## config.mk

```make
export PLATFORM = ihp-sg13g2
export DESIGN_NAME = alu_operand_stage
export DESIGN_NICKNAME = d
export VERILOG_FILES = /design/src/rtl/alu_operand_stage.sv
export SDC_FILE = /design/constraint.sdc
export NUM_CORES = 1
export LEC_CHECK = 0
export BUFFER_PORTS_ARGS = -buffer_cell sg13g2_buf_4
export CORE_UTILIZATION = 45
export DETAILED_ROUTE_END_ITERATION = 10
export PLACE_DENSITY = 0.68
export SETUP_SLACK_MARGIN = 0.4
export SYNTH_ARGS = -nofsm -noshare
export SYNTH_HDL_FRONTEND = slang
export SYNTH_SLANG_ARGS = --single-unit
```

## constraint.sdc

```tcl
create_clock -name clk -period 1.1 [get_ports clk]
set_input_delay 0.055 -clock clk [delete_from_list [all_inputs] [get_ports clk]]
set_output_delay 0.055 -clock clk [all_outputs]
set_load 0.03 [all_outputs]
```

## src/rtl/alu_operand_stage.sv

```systemverilog
// -----------------------------------------------------------------------------
// alu_operand_stage
//
// Purpose:
//   Selects ALU operand B and the store-data operand and registers them in a
//   two-entry elastic buffer (main output register plus one skid register).
//   The register operand is chosen from the register file or one of two
//   forwarding sources. Operand B is either that forwarded value or the
//   extended immediate. in_ready is registered, so there is no combinational
//   path from out_ready to in_ready.
//
// Ports:
//   clk           in   clock, all state updates on the rising edge
//   rst_n         in   synchronous active-low reset
//   in_valid      in   upstream operand set valid
//   in_ready      out  stage can accept an operand set this cycle
//   alu_src       in   0 = forwarded register operand, 1 = extended immediate
//   ext_mode      in   00/11 sign-extend, 01 zero-extend, 10 upper placement
//   fwd_sel       in   00 read_data2, 01/11 exmem_result, 10 memwb_result
//   read_data2    in   register-file second read port
//   imm           in   raw immediate field
//   exmem_result  in   forwarding source from EX/MEM
//   memwb_result  in   forwarding source from MEM/WB
//   flush         in   discard all held and incoming operand sets
//   out_valid     out  result/store_data valid
//   out_ready     in   downstream ALU accepts this cycle
//   result        out  selected ALU operand B
//   store_data    out  forwarded register operand
//   op_count      out  number of completed output handshakes (wraps)
//
// IMM_WIDTH must not exceed WIDTH.
// -----------------------------------------------------------------------------
module alu_operand_stage #(
  parameter int WIDTH     = 32,
  parameter int IMM_WIDTH = 16,
  parameter int CNT_WIDTH = 16
) (
  input  logic                 clk,
  input  logic                 rst_n,
  input  logic                 in_valid,
  output logic                 in_ready,
  input  logic                 alu_src,
  input  logic [1:0]           ext_mode,
  input  logic [1:0]           fwd_sel,
  input  logic [WIDTH-1:0]     read_data2,
  input  logic [IMM_WIDTH-1:0] imm,
  input  logic [WIDTH-1:0]     exmem_result,
  input  logic [WIDTH-1:0]     memwb_result,
  input  logic                 flush,
  output logic                 out_valid,
  input  logic                 out_ready,
  output logic [WIDTH-1:0]     result,
  output logic [WIDTH-1:0]     store_data,
  output logic [CNT_WIDTH-1:0] op_count
);

  // Operand selection (combinational, from the incoming set)
  logic [WIDTH-1:0] fwd_val;
  logic [WIDTH-1:0] ext_val;
  logic [WIDTH-1:0] operand_val;

  always_comb begin
    fwd_val = read_data2;
    case (fwd_sel)
      2'b01:   fwd_val = exmem_result;
      2'b10:   fwd_val = memwb_result;
      2'b11:   fwd_val = exmem_result;
      default: fwd_val = read_data2;
    endcase
  end

  // Size casts extend according to the signedness of the operand, so the
  // $signed form sign-extends and the plain form zero-extends. Written this
  // way it stays legal when IMM_WIDTH equals WIDTH.
  always_comb begin
    ext_val = '0;
    case (ext_mode)
      2'b01:   ext_val = WIDTH'(imm);
      2'b10:   ext_val = WIDTH'(imm) << (WIDTH - IMM_WIDTH);
      default: ext_val = WIDTH'($signed(imm));
    endcase
  end

  // The immediate path never sees the forwarding mux.
  assign operand_val = alu_src ? ext_val : fwd_val;

  // Buffer state
  logic                 main_valid_reg,  main_valid_next;
  logic [WIDTH-1:0]     main_result_reg, main_result_next;
  logic [WIDTH-1:0]     main_store_reg,  main_store_next;
  logic                 skid_valid_reg,  skid_valid_next;
  logic [WIDTH-1:0]     skid_result_reg, skid_result_next;
  logic [WIDTH-1:0]     skid_store_reg,  skid_store_next;
  logic [CNT_WIDTH-1:0] count_reg,       count_next;

  logic accept;
  logic handshake;

  assign in_ready  = !skid_valid_reg && rst_n;
  assign accept    = in_valid && in_ready;
  assign handshake = main_valid_reg && out_ready;

  always_comb begin
    main_valid_next  = main_valid_reg;
    main_result_next = main_result_reg;
    main_store_next  = main_store_reg;
    skid_valid_next  = skid_valid_reg;
    skid_result_next = skid_result_reg;
    skid_store_next  = skid_store_reg;
    count_next       = count_reg;

    // A handshake completed in a flush cycle still counts.
    if (handshake) begin
      count_next = count_reg + CNT_WIDTH'(1);
    end

    if (flush) begin
      // Data registers keep stale contents; only the valids matter.
      main_valid_next = 1'b0;
      skid_valid_next = 1'b0;
    end else if (main_valid_reg && !out_ready) begin
      // Main is stalled: a new set can only go to the skid register.
      // in_ready guarantees the skid is empty whenever accept is high.
      if (accept) begin
        skid_valid_next  = 1'b1;
        skid_result_next = operand_val;
        skid_store_next  = fwd_val;
      end
    end else if (skid_valid_reg) begin
      // Main drained this edge and the skid holds the older set: promote it.
      // accept is impossible here because in_ready is low.
      main_valid_next  = 1'b1;
      main_result_next = skid_result_reg;
      main_store_next  = skid_store_reg;
      skid_valid_next  = 1'b0;
    end else if (accept) begin
      // Main is empty or drains this edge: load the new set straight in.
      main_valid_next  = 1'b1;
      main_result_next = operand_val;
      main_store_next  = fwd_val;
    end else begin
      main_valid_next = 1'b0;
    end
  end

  always_ff @(posedge clk) begin
    if (!rst_n) begin
      main_valid_reg  <= 1'b0;
      main_result_reg <= '0;
      main_store_reg  <= '0;
      skid_valid_reg  <= 1'b0;
      skid_result_reg <= '0;
      skid_store_reg  <= '0;
      count_reg       <= '0;
    end else begin
      main_valid_reg  <= main_valid_next;
      main_result_reg <= main_result_next;
      main_store_reg  <= main_store_next;
      skid_valid_reg  <= skid_valid_next;
      skid_result_reg <= skid_result_next;
      skid_store_reg  <= skid_store_next;
      count_reg       <= count_next;
    end
  end

  assign out_valid  = main_valid_reg;
  assign result     = main_result_reg;
  assign store_data = main_store_reg;
  assign op_count   = count_reg;

endmodule

```

==> impl_metrics.py, run 1 <==
metrics = {
    "finish": {
        "nFillCells": 1426,
        "drive_above_1_share": 0.411,
        "area.growth.synth_to_final_pct": 61.8,
        "stdcell_count": 1511,
        "nNetsFinal": 1621,
        "insertedDiodeCount": 0,
    },
    "timing": {
        "timing.final.hold_violations": 0,
        "report.final.slew_viol_count": 0,
        "drv_fanout": 1,
        "fin_skew_ns": 0.00535,
        "fmax_mhz": 870,
        "rsz0062_at_grt": "true",
        "layout_min_cycle_time_ns": 1.15,
        "relSlewSlack": 0.858,
        "final_min_period_over_clock_period": 1.04,
        "setup_viol_count_final": 1,
        "final_critical_path_setup_slack_ns": -0.0491,
        "timing_worst_slew_pin_value_ns": 0.356,
    },
    "power": {
        "p_sw_frac": 0.183,
        "seqPwrFrac": 0.480,
        "leakagePower_uw": 0.812,
        "net_switching_power_of_the_design_uw": 2840,
        "intPower_uw": 12700,
        "totalPowerFinal_uw": 15500,
        "combinationalPowerShare": 0.113,
        "power_frac_clock": 0.406,
        "power_per_cell_area_nw_per_um2": 615,
        "peakVddDrop_v": 0.0117,
    },
    "clock_network": {
        "clk_path_buf_depth": 3,
        "clk_pin_slew_ns": 0.03,
        "worst_skew_late_latency_ns": 0.37,
        "cts-buffers-inserted": 49,
        "cts_htree_levels": 5,
        "root_buffer": "sg13g2_buf_8",
        "clkSinkCount": 146,
        "tritoncts_clock_tree": "done",
    },
    "die": {
        "tapCellCount": 0,
        "num_io_pins": 204,
        "design.core.area_um2": 33700,
        "initial_core_util": 0.462,
        "horiz_die_dim_um": 221,
        "die_h_um": 221,
        "fp.dieArea_um2": 48900,
        "number_of_rows_in_the_core_area": 48,
    },
    "global_routing": {
        "grt_start_max_net_pins": 17,
        "gr-usage-all-layers": 0.111,
        "global_route.overflow_total": 0,
        "vias_in_the_first_global_route": 8707,
        "number_of_antenna_violations_at_the_first_check_in_global_routing": 0,
        "grt_pass1_wl_um": 61400,
    },
    "worst_setup_path": {
        "critical_path_cell_by_cell": "buf_2, and4_1, nand3_1, buf_2, o21ai_1, a21oi_2",
        "critPathRequiredTime_ns": 1.34,
        "worst-setup-path-type": "reg -> reg",
        "rrSetupSlack_ns": -0.05,
        "critical_path.most_common_cell": "sg13g2_buf_2",
        "arrival_ns": 1.39,
        "reg2reg_to": "op_count[12]",
        "crit_path_max_incr_delay_ns": 0.19,
        "critical_path.startpoint_type": "flip-flop",
        "regToRegStartpoint": "out_valid",
        "worstRegToRegCells": 6,
        "timing.critical_path.to_type": "flip-flop",
        "path_max_fanout": 8,
        "slowest_stage": "sg13g2_dfrbpq_2",
    },
    "yosys": {
        "syn-instance-count": 909,
        "avgSynthCellArea_um2": 17.1,
        "yosys_register_bits": 146,
        "ys_warn_count": 1,
        "dominantRegCellSynth": "sg13g2_dfrbpq_1",
        "synth-seq-area-share": 0.459,
        "post_synth_num_cell_types": 38,
        "synth.cell_area_um2": 15600,
    },
    "placed_design": {
        "buffers_added_on_ports": 203,
        "place_worst_setup_slack_ns": -0.195,
        "post-dp-hpwl_um": 31600,
        "gp_congestion": 0.571,
        "placed_cells": 1337,
    },
    "detailed_routing": {
        "tritonroute_pass_1_iters": 5,
        "routed_wire_length_per_instance_um": 28.2,
        "routed_via_density": 5.67,
        "dr.first_iter.drc_count": 588,
        "metal3_wirelength_um": 18800,
        "via_count": 8574,
        "remaining_number_of_nets_flagged_by_the_antenna_check_after_routing": 0,
        "metal2Wirelength_um": 21900,
        "drt_wl_total_um": 42600,
        "dr_wl_metal4_um": 1800,
        "dr.max_layer_used": "Metal5",
        "drt_drc_violations_left": 0,
    },
    "min_path": {
        "holdCritStartpoint": "out_ready",
        "worst_min_delay_path_class": "in -> reg",
        "hold_path_end": "skid_valid_reg",
        "timing.hold.worst_path_depth": 4,
    },
    "outcome": {
        "violations": "fanout limit, setup timing",
        "result_of_the_run": "finished with violations",
    },
    "flow_run": {
        "cap_viol_max_count": 0,
    },
}
layer usage:
| layer | track usage | vias up |
|---|---|---|
| Metal5 | 0.000719 | - |
| Metal4 | 0.00189 | 10 |
| Metal3 | 0.183 | 276 |
| Metal2 | 0.268 | 3868 |
| Metal1 | - | 4420 |
critical path, delay by kind of cell, from the launching register on:
kind | cells | cell delay, ns
AO/OA/AOI/OAI | 2 | 0.29
buffers and inverters | 2 | 0.24
flip-flops | 1 | 0.19
AND/OR/NAND/NOR | 2 | 0.28
Yosys cell counts, drive strengths merged, types with 20 or more instances:
cell type  number  area share
dfrbpq        146        0.46
a21oi         122       0.075
o21ai         117       0.068
buf           103       0.096
nand2          66       0.031
mux2           61       0.075
a221oi         47       0.044
and2           46       0.027
nand3          37       0.022
nor2           36       0.017
or2            33       0.019
nor3           20       0.012
cell families (layout without fill, tap and decap cells):
group                  Yosys count  count (layout)  synth area share
buffers and inverters          107             564            0.0982
AO/OA/AOI/OAI                  302             302             0.199
other                            1             146          0.000466
AND/OR/NAND/NOR                281             281             0.158
flip-flops                     146             146             0.459
XOR/XNOR                        11              11            0.0102
multiplexers                    61              61            0.0749
worst max-delay path by stage:
stage	endpoint	start	slack, ns
after floorplan	op_count[9]	op_count[1]	0.1
after global placement	skid_store_reg[10]	out_valid	0.001
after detailed placement	store_data[27]	skid_valid_reg	-0.19
after CTS	skid_result_reg[13]	out_valid	0.04
after global routing	op_count[12]	out_valid	-0.11
final	op_count[12]	out_valid	-0.05
timing repair:
item,CTS,global route
endpoints found under the setup margin,224,228
setup buffers,69,33
pin swaps,44,44
hold buffers,8,1
resized for setup,232,137
endpoints found under the hold margin,11,2
power groups by stage:
stage / registers [µW] / logic, µW / clock network, µW
after global routing: 7450 / 1890 / 6580
final: 7450 / 1760 / 6300
after detailed placement: 7460 / 1470 / 0
after global placement: 7460 / 1460 / 0
after CTS: 7430 / 1630 / 6320
after floorplan: 7540 / 758 / 0
cell usage in the layout (no fill, tap or decap), types with 7 or more instances in the layout:
cell type | Yosys | layout
sg13g2_inv_1 | 2 | 16
sg13g2_nor2_2 | 0 | 11
sg13g2_dfrbpq_1 | 146 | 64
sg13g2_nor3_2 | 0 | 8
sg13g2_nand4_1 | 8 | 8
sg13g2_buf_8 | 24 | 157
sg13g2_mux2_1 | 28 | 28
sg13g2_tiehi | 1 | 146
sg13g2_buf_16 | 5 | 44
sg13g2_nor3_1 | 20 | 12
sg13g2_nor2_1 | 36 | 25
sg13g2_dlygate4sd3_1 | 0 | 9
sg13g2_nand2b_1 | 10 | 10
sg13g2_buf_4 | 19 | 136
sg13g2_a21oi_1 | 111 | 68
sg13g2_nand2_2 | 0 | 47
sg13g2_mux2_2 | 33 | 33
sg13g2_a21oi_2 | 11 | 54
sg13g2_and2_1 | 46 | 46
sg13g2_or2_1 | 32 | 32
sg13g2_a22oi_1 | 11 | 11
sg13g2_buf_2 | 18 | 41
sg13g2_nand3_1 | 37 | 37
sg13g2_a221oi_1 | 47 | 47
sg13g2_buf_1 | 37 | 159
sg13g2_dfrbpq_2 | 0 | 82
sg13g2_xor2_1 | 7 | 7
sg13g2_o21ai_1 | 117 | 117
sg13g2_nor2b_1 | 7 | 7
sg13g2_nand2_1 | 66 | 19
through the flow:
step / utilization / cell area [µm²] / TNS [ns] / hold slack, ns
after floorplan: - / 17100 / 0 / 0.179
after global placement: 0.595 / 20000 / 0 / 0.257
after detailed placement: 0.595 / 20100 / -4.85 / 0.252
after CTS: 0.707 / 23800 / 0 / -0.0872
after global routing: 0.748 / 25200 / -3.43 / 0.0128
final: 0.748 / 25200 / -0.0491 / 0.0201
cell type report:
class                           count  area [µm²]  share of cell area
Clock inverter                     14        76.2             0.00302
Inverter                            4        29.0             0.00115
Sequential cell                   146        7300               0.290
Tie cell                          146        1060              0.0420
Multi-Input combinational cell    655        7400               0.293
Clock buffer                       49        1500              0.0597
Timing Repair Buffer              497        7840               0.311
No activity file was read; power rests on OpenSTA's default activity.
==> run 2: changes to the inputs <==
--- a/config.mk
+++ b/config.mk
@@ -9,6 +9,7 @@
 export CORE_UTILIZATION = 45
 export DETAILED_ROUTE_END_ITERATION = 10
 export PLACE_DENSITY = 0.68
+export REMOVE_ABC_BUFFERS = 1
 export SETUP_SLACK_MARGIN = 0.4
 export SYNTH_ARGS = -nofsm -noshare
 export SYNTH_HDL_FRONTEND = slang
==> run 2 against run 1 <==
Compared with the run above: the run still ends with fanout limit, setup timing unresolved; via count rose by 0.90%; die area did not move; fmax barely moved; utilization fell by 0.24 points; non-clock buffer count rose by 7; global-route usage fell by 0.27 points; power fell by 0.40%; largest cell class unchanged; register-to-register slack barely moved.
==> impl_metrics.py, run 2 (same netlist as run 1, synthesis figures left out) <==
metrics = {
    "die": {
        "die_h_um": 221,
        "fp.dieArea_um2": 48900,
        "initial_core_util": 0.462,
        "num_io_pins": 204,
        "tapCellCount": 0,
        "design.core.area_um2": 33700,
        "horiz_die_dim_um": 221,
        "number_of_rows_in_the_core_area": 48,
    },
    "detailed_routing": {
        "remaining_number_of_nets_flagged_by_the_antenna_check_after_routing": 0,
        "routed_via_density": 5.70,
        "routed_wire_length_per_instance_um": 27.4,
        "drt_wl_total_um": 41500,
        "via_count": 8651,
        "drt_drc_violations_left": 0,
        "tritonroute_pass_1_iters": 5,
        "dr.first_iter.drc_count": 524,
    },
    "global_routing": {
        "grt.metal3_usage": 0.172,
        "gr-usage-all-layers": 0.109,
        "grt_use_metal2": 0.270,
        "grt_pass1_wl_um": 61400,
        "globalRoutemetal4Util": 0.00171,
        "number_of_antenna_violations_at_the_first_check_in_global_routing": 0,
        "grt_start_max_net_pins": 17,
        "globalRoute.busiestLayer": "Metal2",
        "global_route.overflow_total": 0,
        "vias_in_the_first_global_route": 8702,
    },
    "worst_setup_path": {
        "critical_path.startpoint_type": "flip-flop",
        "reg2reg_to": "skid_result_reg[16]",
        "path_max_fanout": 7,
        "worstRegToRegCells": 6,
        "rrSetupSlack_ns": -0.05,
        "regToRegStartpoint": "out_valid",
        "timing.critical_path.to_type": "flip-flop",
        "arrival_ns": 1.39,
        "critPathRequiredTime_ns": 1.35,
        "worst-setup-path-type": "reg -> reg",
    },
    "power": {
        "power_frac_clock": 0.406,
        "seqPwrFrac": 0.482,
        "leakagePower_uw": 0.825,
        "power_per_cell_area_nw_per_um2": 615,
        "p_sw_frac": 0.180,
        "intPower_uw": 12700,
        "peakVddDrop_v": 0.0155,
        "combinationalPowerShare": 0.112,
        "net_switching_power_of_the_design_uw": 2780,
    },
    "clock_network": {
        "clkSinkCount": 146,
        "cts_htree_levels": 5,
        "cts-buffers-inserted": 49,
        "worst_skew_late_latency_ns": 0.37,
        "clk_pin_slew_ns": 0.03,
        "tritoncts_clock_tree": "done",
        "clk_path_buf_depth": 3,
        "root_buffer": "sg13g2_buf_8",
    },
    "min_path": {
        "holdCritStartpoint": "rst_n",
        "hold_path_end": "result[15]",
        "timing.hold.worst_path_depth": 4,
        "worst_min_delay_path_class": "in -> reg",
    },
    "placed_design": {
        "gp_congestion": 0.546,
        "buffers_added_on_ports": 203,
        "post-dp-hpwl_um": 30100,
    },
    "outcome": {
        "violations": "fanout limit, setup timing",
        "result_of_the_run": "finished with violations",
    },
    "finish": {
        "nNetsFinal": 1628,
        "fin_util": 0.745,
        "final_common_cell": "sg13g2_buf_1",
        "nFillCells": 1387,
        "area.growth.synth_to_final_pct": 61.3,
        "final_cell_mix": "sg13g2_buf_1 (177), sg13g2_buf_8 (156), sg13g2_tiehi (146)",
        "drive_above_1_share": 0.387,
        "insertedDiodeCount": 0,
    },
    "timing": {
        "timing.final.hold_violations": 0,
        "timing_worst_slew_pin_value_ns": 0.322,
        "drv_fanout": 1,
        "setup_viol_count_final": 23,
        "final_min_period_over_clock_period": 1.04,
        "rsz0062_at_grt": "true",
        "relSlewSlack": 0.871,
        "report.final.slew_viol_count": 0,
        "fmax_mhz": 871,
        "fin_skew_ns": 0.0104,
        "fin_setup_tns_ns": -0.607,
        "final_critical_path_setup_slack_ns": -0.0484,
        "layout_min_cycle_time_ns": 1.15,
    },
    "flow_run": {
        "cap_viol_max_count": 0,
    },
}
-- run 2: changes by cell type in the layout (fill, tap and decap cells not counted), sizes merged --
cell,delta
dlygate4sd3,+3
buf,+4
-- run 2: through the flow --
step | std cells | worst slack (ns) | hold WS [ns] | power [µW] | area [µm²]
after detailed placement | 1326 | -0.0583 | 0.285 | 8880 | 19800
after CTS | 1476 | 0.0281 | 0.00142 | 15400 | 24100
after global placement | 1326 | -0.0109 | 0.281 | 8860 | 19800
after floorplan | 951 | -2.54 | 0.142 | 8090 | 15100
final | 1518 | -0.0484 | 0.0167 | 15400 | 25100
after global routing | 1518 | -0.107 | 0.000281 | 15900 | 25100
-- run 2: area by class of cell --
type / count / area (µm²) / share of cell area
clock inverter: 14 / 76.2 / 0.00303
inverter: 4 / 29.0 / 0.00116
sequential: 146 / 7300 / 0.291
clock buffer: 49 / 1500 / 0.0599
tie: 146 / 1060 / 0.0422
multi-input combinational: 655 / 7300 / 0.290
timing repair buffer: 504 / 7860 / 0.313
-- run 2: metal layers --
metal	routed length, µm	share of wire	vias up
Metal1	-	-	4432
Metal2	22100	0.53	3917
Metal4	1580	0.038	8
Metal5	32	0.00077	-
Metal3	17800	0.43	294
-- run 2: worst max path at each step --
stage                               end      startpoint
global placement             result[29]      fwd_sel[1]
global route        skid_result_reg[16]       out_valid
finish              skid_result_reg[16]       out_valid
detailed placement   skid_result_reg[0]       out_valid
CTS                 skid_result_reg[27]       out_valid
floorplan           skid_result_reg[29]  skid_valid_reg
-- run 2: power by group through the flow --
stage                     clock, µW  sequential [µW]  combinational (µW)
after floorplan                   0             7530                 553
after global routing           6600             7450                1850
final                          6270             7440                1730
after CTS                      6310             7440                1650
after detailed placement          0             7450                1420
after global placement            0             7450                1410
-- run 2: critical path: stages (launching register included) --
cell and delay [ns]:
sg13g2_dfrbpq_2 0.19, sg13g2_nor2b_2 0.15, sg13g2_nand4_1 0.20, sg13g2_buf_4 0.17
sg13g2_a21oi_2 0.13, sg13g2_buf_8 0.13, sg13g2_a21oi_2 0.05
-- run 2: what timing repair did --
action / CTS / global route
gates resized for setup: 297 / 91
setup buffers: 77 / 40
endpoints found under the hold margin: 12 / 2
hold buffers: 10 / 2
endpoints found under the setup margin: 228 / 228
pin swaps: 66 / 38
cloned: 0 / 0
==> run 3: changes to the inputs <==
--- a/config.mk
+++ b/config.mk
@@ -5,10 +5,11 @@
 export SDC_FILE = /design/constraint.sdc
 export NUM_CORES = 1
 export LEC_CHECK = 0
+export ABC_AREA = 1
 export BUFFER_PORTS_ARGS = -buffer_cell sg13g2_buf_4
 export CORE_UTILIZATION = 45
 export DETAILED_ROUTE_END_ITERATION = 10
-export PLACE_DENSITY = 0.68
+export PLACE_DENSITY = 0.7
 export REMOVE_ABC_BUFFERS = 1
 export SETUP_SLACK_MARGIN = 0.4
 export SYNTH_ARGS = -nofsm -noshare
==> run 3 against run 2 <==
Compared with the run above: the flow finishes with violations (hold timing, fanout limit, setup timing); combinational power fell by 14%; global-route usage barely moved; wire length fell by 6.8%; register-to-register slack got worse by 0.32 ns; hold slack worse by 0.031 ns; flip-flop and latch count stayed put; clock-buffer cell count stayed put; clock power grew 0.8%; critical path depth up 3; non-clock buffer count rose by 15; design area shrank 8.5%.
==> impl_metrics.py, run 3 <==
metrics = {
    "worst_setup_path": {
        "timing.critical_path.to_type": "flip-flop",
        "arrival_ns": 1.72,
        "critical_path.startpoint_type": "flip-flop",
        "critPathLaunch": "out_valid",
        "critPathRequiredTime_ns": 1.35,
        "reg2reg_to": "op_count[15]",
        "regToRegStartpoint": "out_valid",
        "slowest_stage": "sg13g2_nor3_2",
        "crit_path_max_incr_delay_ns": 0.22,
        "critical_path_cell_by_cell": "nand2_2, nor2_2, nand4_1, nor3_2, nand4_1, nor3_2, nand3_1, nand2b_2, nor2b_2",
        "worst-setup-path-type": "reg -> reg",
        "path_depth": 9,
        "critical_path.n_buffers_inverters": 0,
        "path_max_fanout": 6,
        "rrSetupSlack_ns": -0.37,
        "cp-endpoint": "op_count[15]",
        "worstRegToRegCells": 9,
        "critPathTopFamily": "simple AND/OR/NAND/NOR gates",
    },
    "global_routing": {
        "grt_pass1_wl_um": 54000,
        "gr-usage-all-layers": 0.108,
        "vias_in_the_first_global_route": 8136,
        "grt_start_max_net_pins": 17,
        "global_route.overflow_total": 0,
        "number_of_antenna_violations_at_the_first_check_in_global_routing": 0,
    },
    "yosys": {
        "yosys_register_bits": 146,
        "dominantRegCellSynth": "sg13g2_dfrbpq_1",
        "netlist_top_cells_count": "sg13g2_a21oi_1 (176), sg13g2_dfrbpq_1 (146), sg13g2_nand2_1 (119)",
        "ys_warn_count": 1,
        "syn-instance-count": 888,
        "avgSynthCellArea_um2": 15.2,
        "post_synth_num_cell_types": 23,
        "top_cells_by_area_in_the_synthesized_netlist": "sg13g2_dfrbpq_1 (53%), sg13g2_a21oi_1 (12%), sg13g2_o21ai_1 (6.8%)",
        "synth.most_common_cell": "sg13g2_a21oi_1",
        "synth_top_area_cell": "sg13g2_dfrbpq_1",
        "synth-seq-area-share": 0.529,
        "synth.cell_area_um2": 13500,
        "post-synth-top-area-fraction": 0.529,
    },
    "clock_network": {
        "tritoncts_clock_tree": "done",
        "clkSinkCount": 146,
        "cts-hold-fix-buffers": 12,
        "cts-buffers-inserted": 49,
        "root_buffer": "sg13g2_buf_8",
        "cts_htree_levels": 5,
        "clk_path_buf_depth": 3,
        "clk_pin_slew_ns": 0.03,
        "worst_skew_late_latency_ns": 0.37,
    },
    "finish": {
        "area.growth.synth_to_final_pct": 69.9,
        "final_cell_mix": "sg13g2_buf_1 (200), sg13g2_a21oi_1 (175), sg13g2_buf_8 (150)",
        "drive_above_1_share": 0.306,
        "stdcell_count": 1539,
        "insertedDiodeCount": 0,
        "nNetsFinal": 1649,
        "final_common_cell": "sg13g2_buf_1",
        "nFillCells": 1211,
        "final_design_area_no_fill_um2": 23000,
    },
    "power": {
        "power_per_cell_area_nw_per_um2": 662,
        "leakagePower_uw": 0.639,
        "totalPowerFinal_uw": 15200,
        "peakVddDrop_v": 0.0167,
    },
    "placed_design": {
        "post_dp_cell_area_um2": 19400,
        "post-dp-hpwl_um": 28100,
        "gp_congestion": 0.585,
        "placed_cells": 1408,
        "buffers_added_on_ports": 203,
    },
    "detailed_routing": {
        "routed_via_density": 5.42,
        "tritonroute_pass_1_iters": 4,
        "drt_wl_total_um": 38700,
        "drt_drc_violations_left": 0,
        "dr.first_iter.drc_count": 552,
        "routed_wire_length_per_instance_um": 25.1,
        "remaining_number_of_nets_flagged_by_the_antenna_check_after_routing": 0,
        "via_count": 8348,
    },
    "flow_run": {
        "cap_viol_max_count": 0,
    },
    "die": {
        "horiz_die_dim_um": 208,
        "number_of_rows_in_the_core_area": 45,
        "initial_core_util": 0.460,
        "design.core.area_um2": 29400,
        "num_io_pins": 204,
        "fp.dieArea_um2": 43400,
        "tapCellCount": 0,
        "die_h_um": 208,
    },
    "timing": {
        "hold_slack_ns": -0.0142,
        "timing_worst_slew_pin_value_ns": 0.246,
        "layout_min_cycle_time_ns": 1.47,
        "drv_fanout": 1,
        "setup_viol_count_final": 62,
        "timing.final.hold_violations": 2,
        "fin_skew_ns": 0.00718,
        "fin_setup_tns_ns": -4.20,
        "final_critical_path_setup_slack_ns": -0.372,
        "fmax_mhz": 679,
        "final_min_period_over_clock_period": 1.34,
        "relSlewSlack": 0.902,
        "report.final.slew_viol_count": 0,
        "rsz0062_at_grt": "true",
    },
    "min_path": {
        "worst_min_delay_path_class": "in -> reg",
    },
    "outcome": {
        "result_of_the_run": "finished with violations",
        "violations": "hold timing, fanout limit, setup timing",
    },
}
-- run 3: kinds of logic (layout without fill, tap and decap cells) --
group,after synthesis,count (layout),share of synthesized area
AO/OA/AOI/OAI,350,350,0.255
buffers and inverters,164,670,0.0762
AND/OR/NAND/NOR,227,227,0.140
flip-flops,146,146,0.529
other,1,146,0.000536
-- run 3: worst min-delay path by stage --
stage                           startpoint  cells after the start            endpoint
after floorplan                      rst_n                      2        op_count[14]
after global routing      memwb_result[10]                      4  skid_store_reg[10]
after global placement               rst_n                      3           out_valid
after CTS                 memwb_result[10]                      4  skid_store_reg[10]
final                     memwb_result[10]                      4  skid_store_reg[10]
after detailed placement             rst_n                      3           out_valid
-- run 3: area by class of cell --
type / instances / area (µm²) / share of cell area
Sequential cell: 146 / 7290 / 0.317
Timing Repair Buffer: 519 / 7090 / 0.308
Multi-Input combinational cell: 577 / 5470 / 0.238
Clock buffer: 49 / 1500 / 0.0654
Tie cell: 146 / 1060 / 0.0461
Inverter: 88 / 499 / 0.0217
Clock inverter: 14 / 76.2 / 0.00331
-- run 3: power by group --
part	total [µW]	switching (µW)	internal, µW
Sequential	7420	56.8	7370
Combinational	1490	708	777
Clock	6320	1970	4350
-- run 3: layer usage --
layer	wire, µm	global-route usage	vias to the layer above
Metal1	-	-	4333
Metal2	20800	0.265	3804
Metal3	16400	0.175	209
Metal4	1400	0.00287	2
Metal5	46	0	-
-- run 3: worst min-delay path, delay by kind of cell --
family	cells	cell delay (ns)
compound gates	1	0.06
buf+inv	1	0.06
simple gates	2	0.14
-- run 3: metrics by stage --
step / setup slack (ns) / util / hold WS, ns
after global placement: -0.182 / 0.660 / 0.267
after detailed placement: -0.247 / 0.661 / 0.265
after CTS: -0.241 / 0.734 / -0.0340
after floorplan: -3.11 / - / 0.141
final: -0.372 / 0.782 / -0.0142
after global routing: -0.470 / 0.782 / -0.0213
-- run 3: what timing repair did --
action,CTS,global route
gates resized for setup,69,181
endpoints found under the setup margin,224,227
setup buffers,6,50
hold endpoints to repair,20,4
pin swaps,9,9
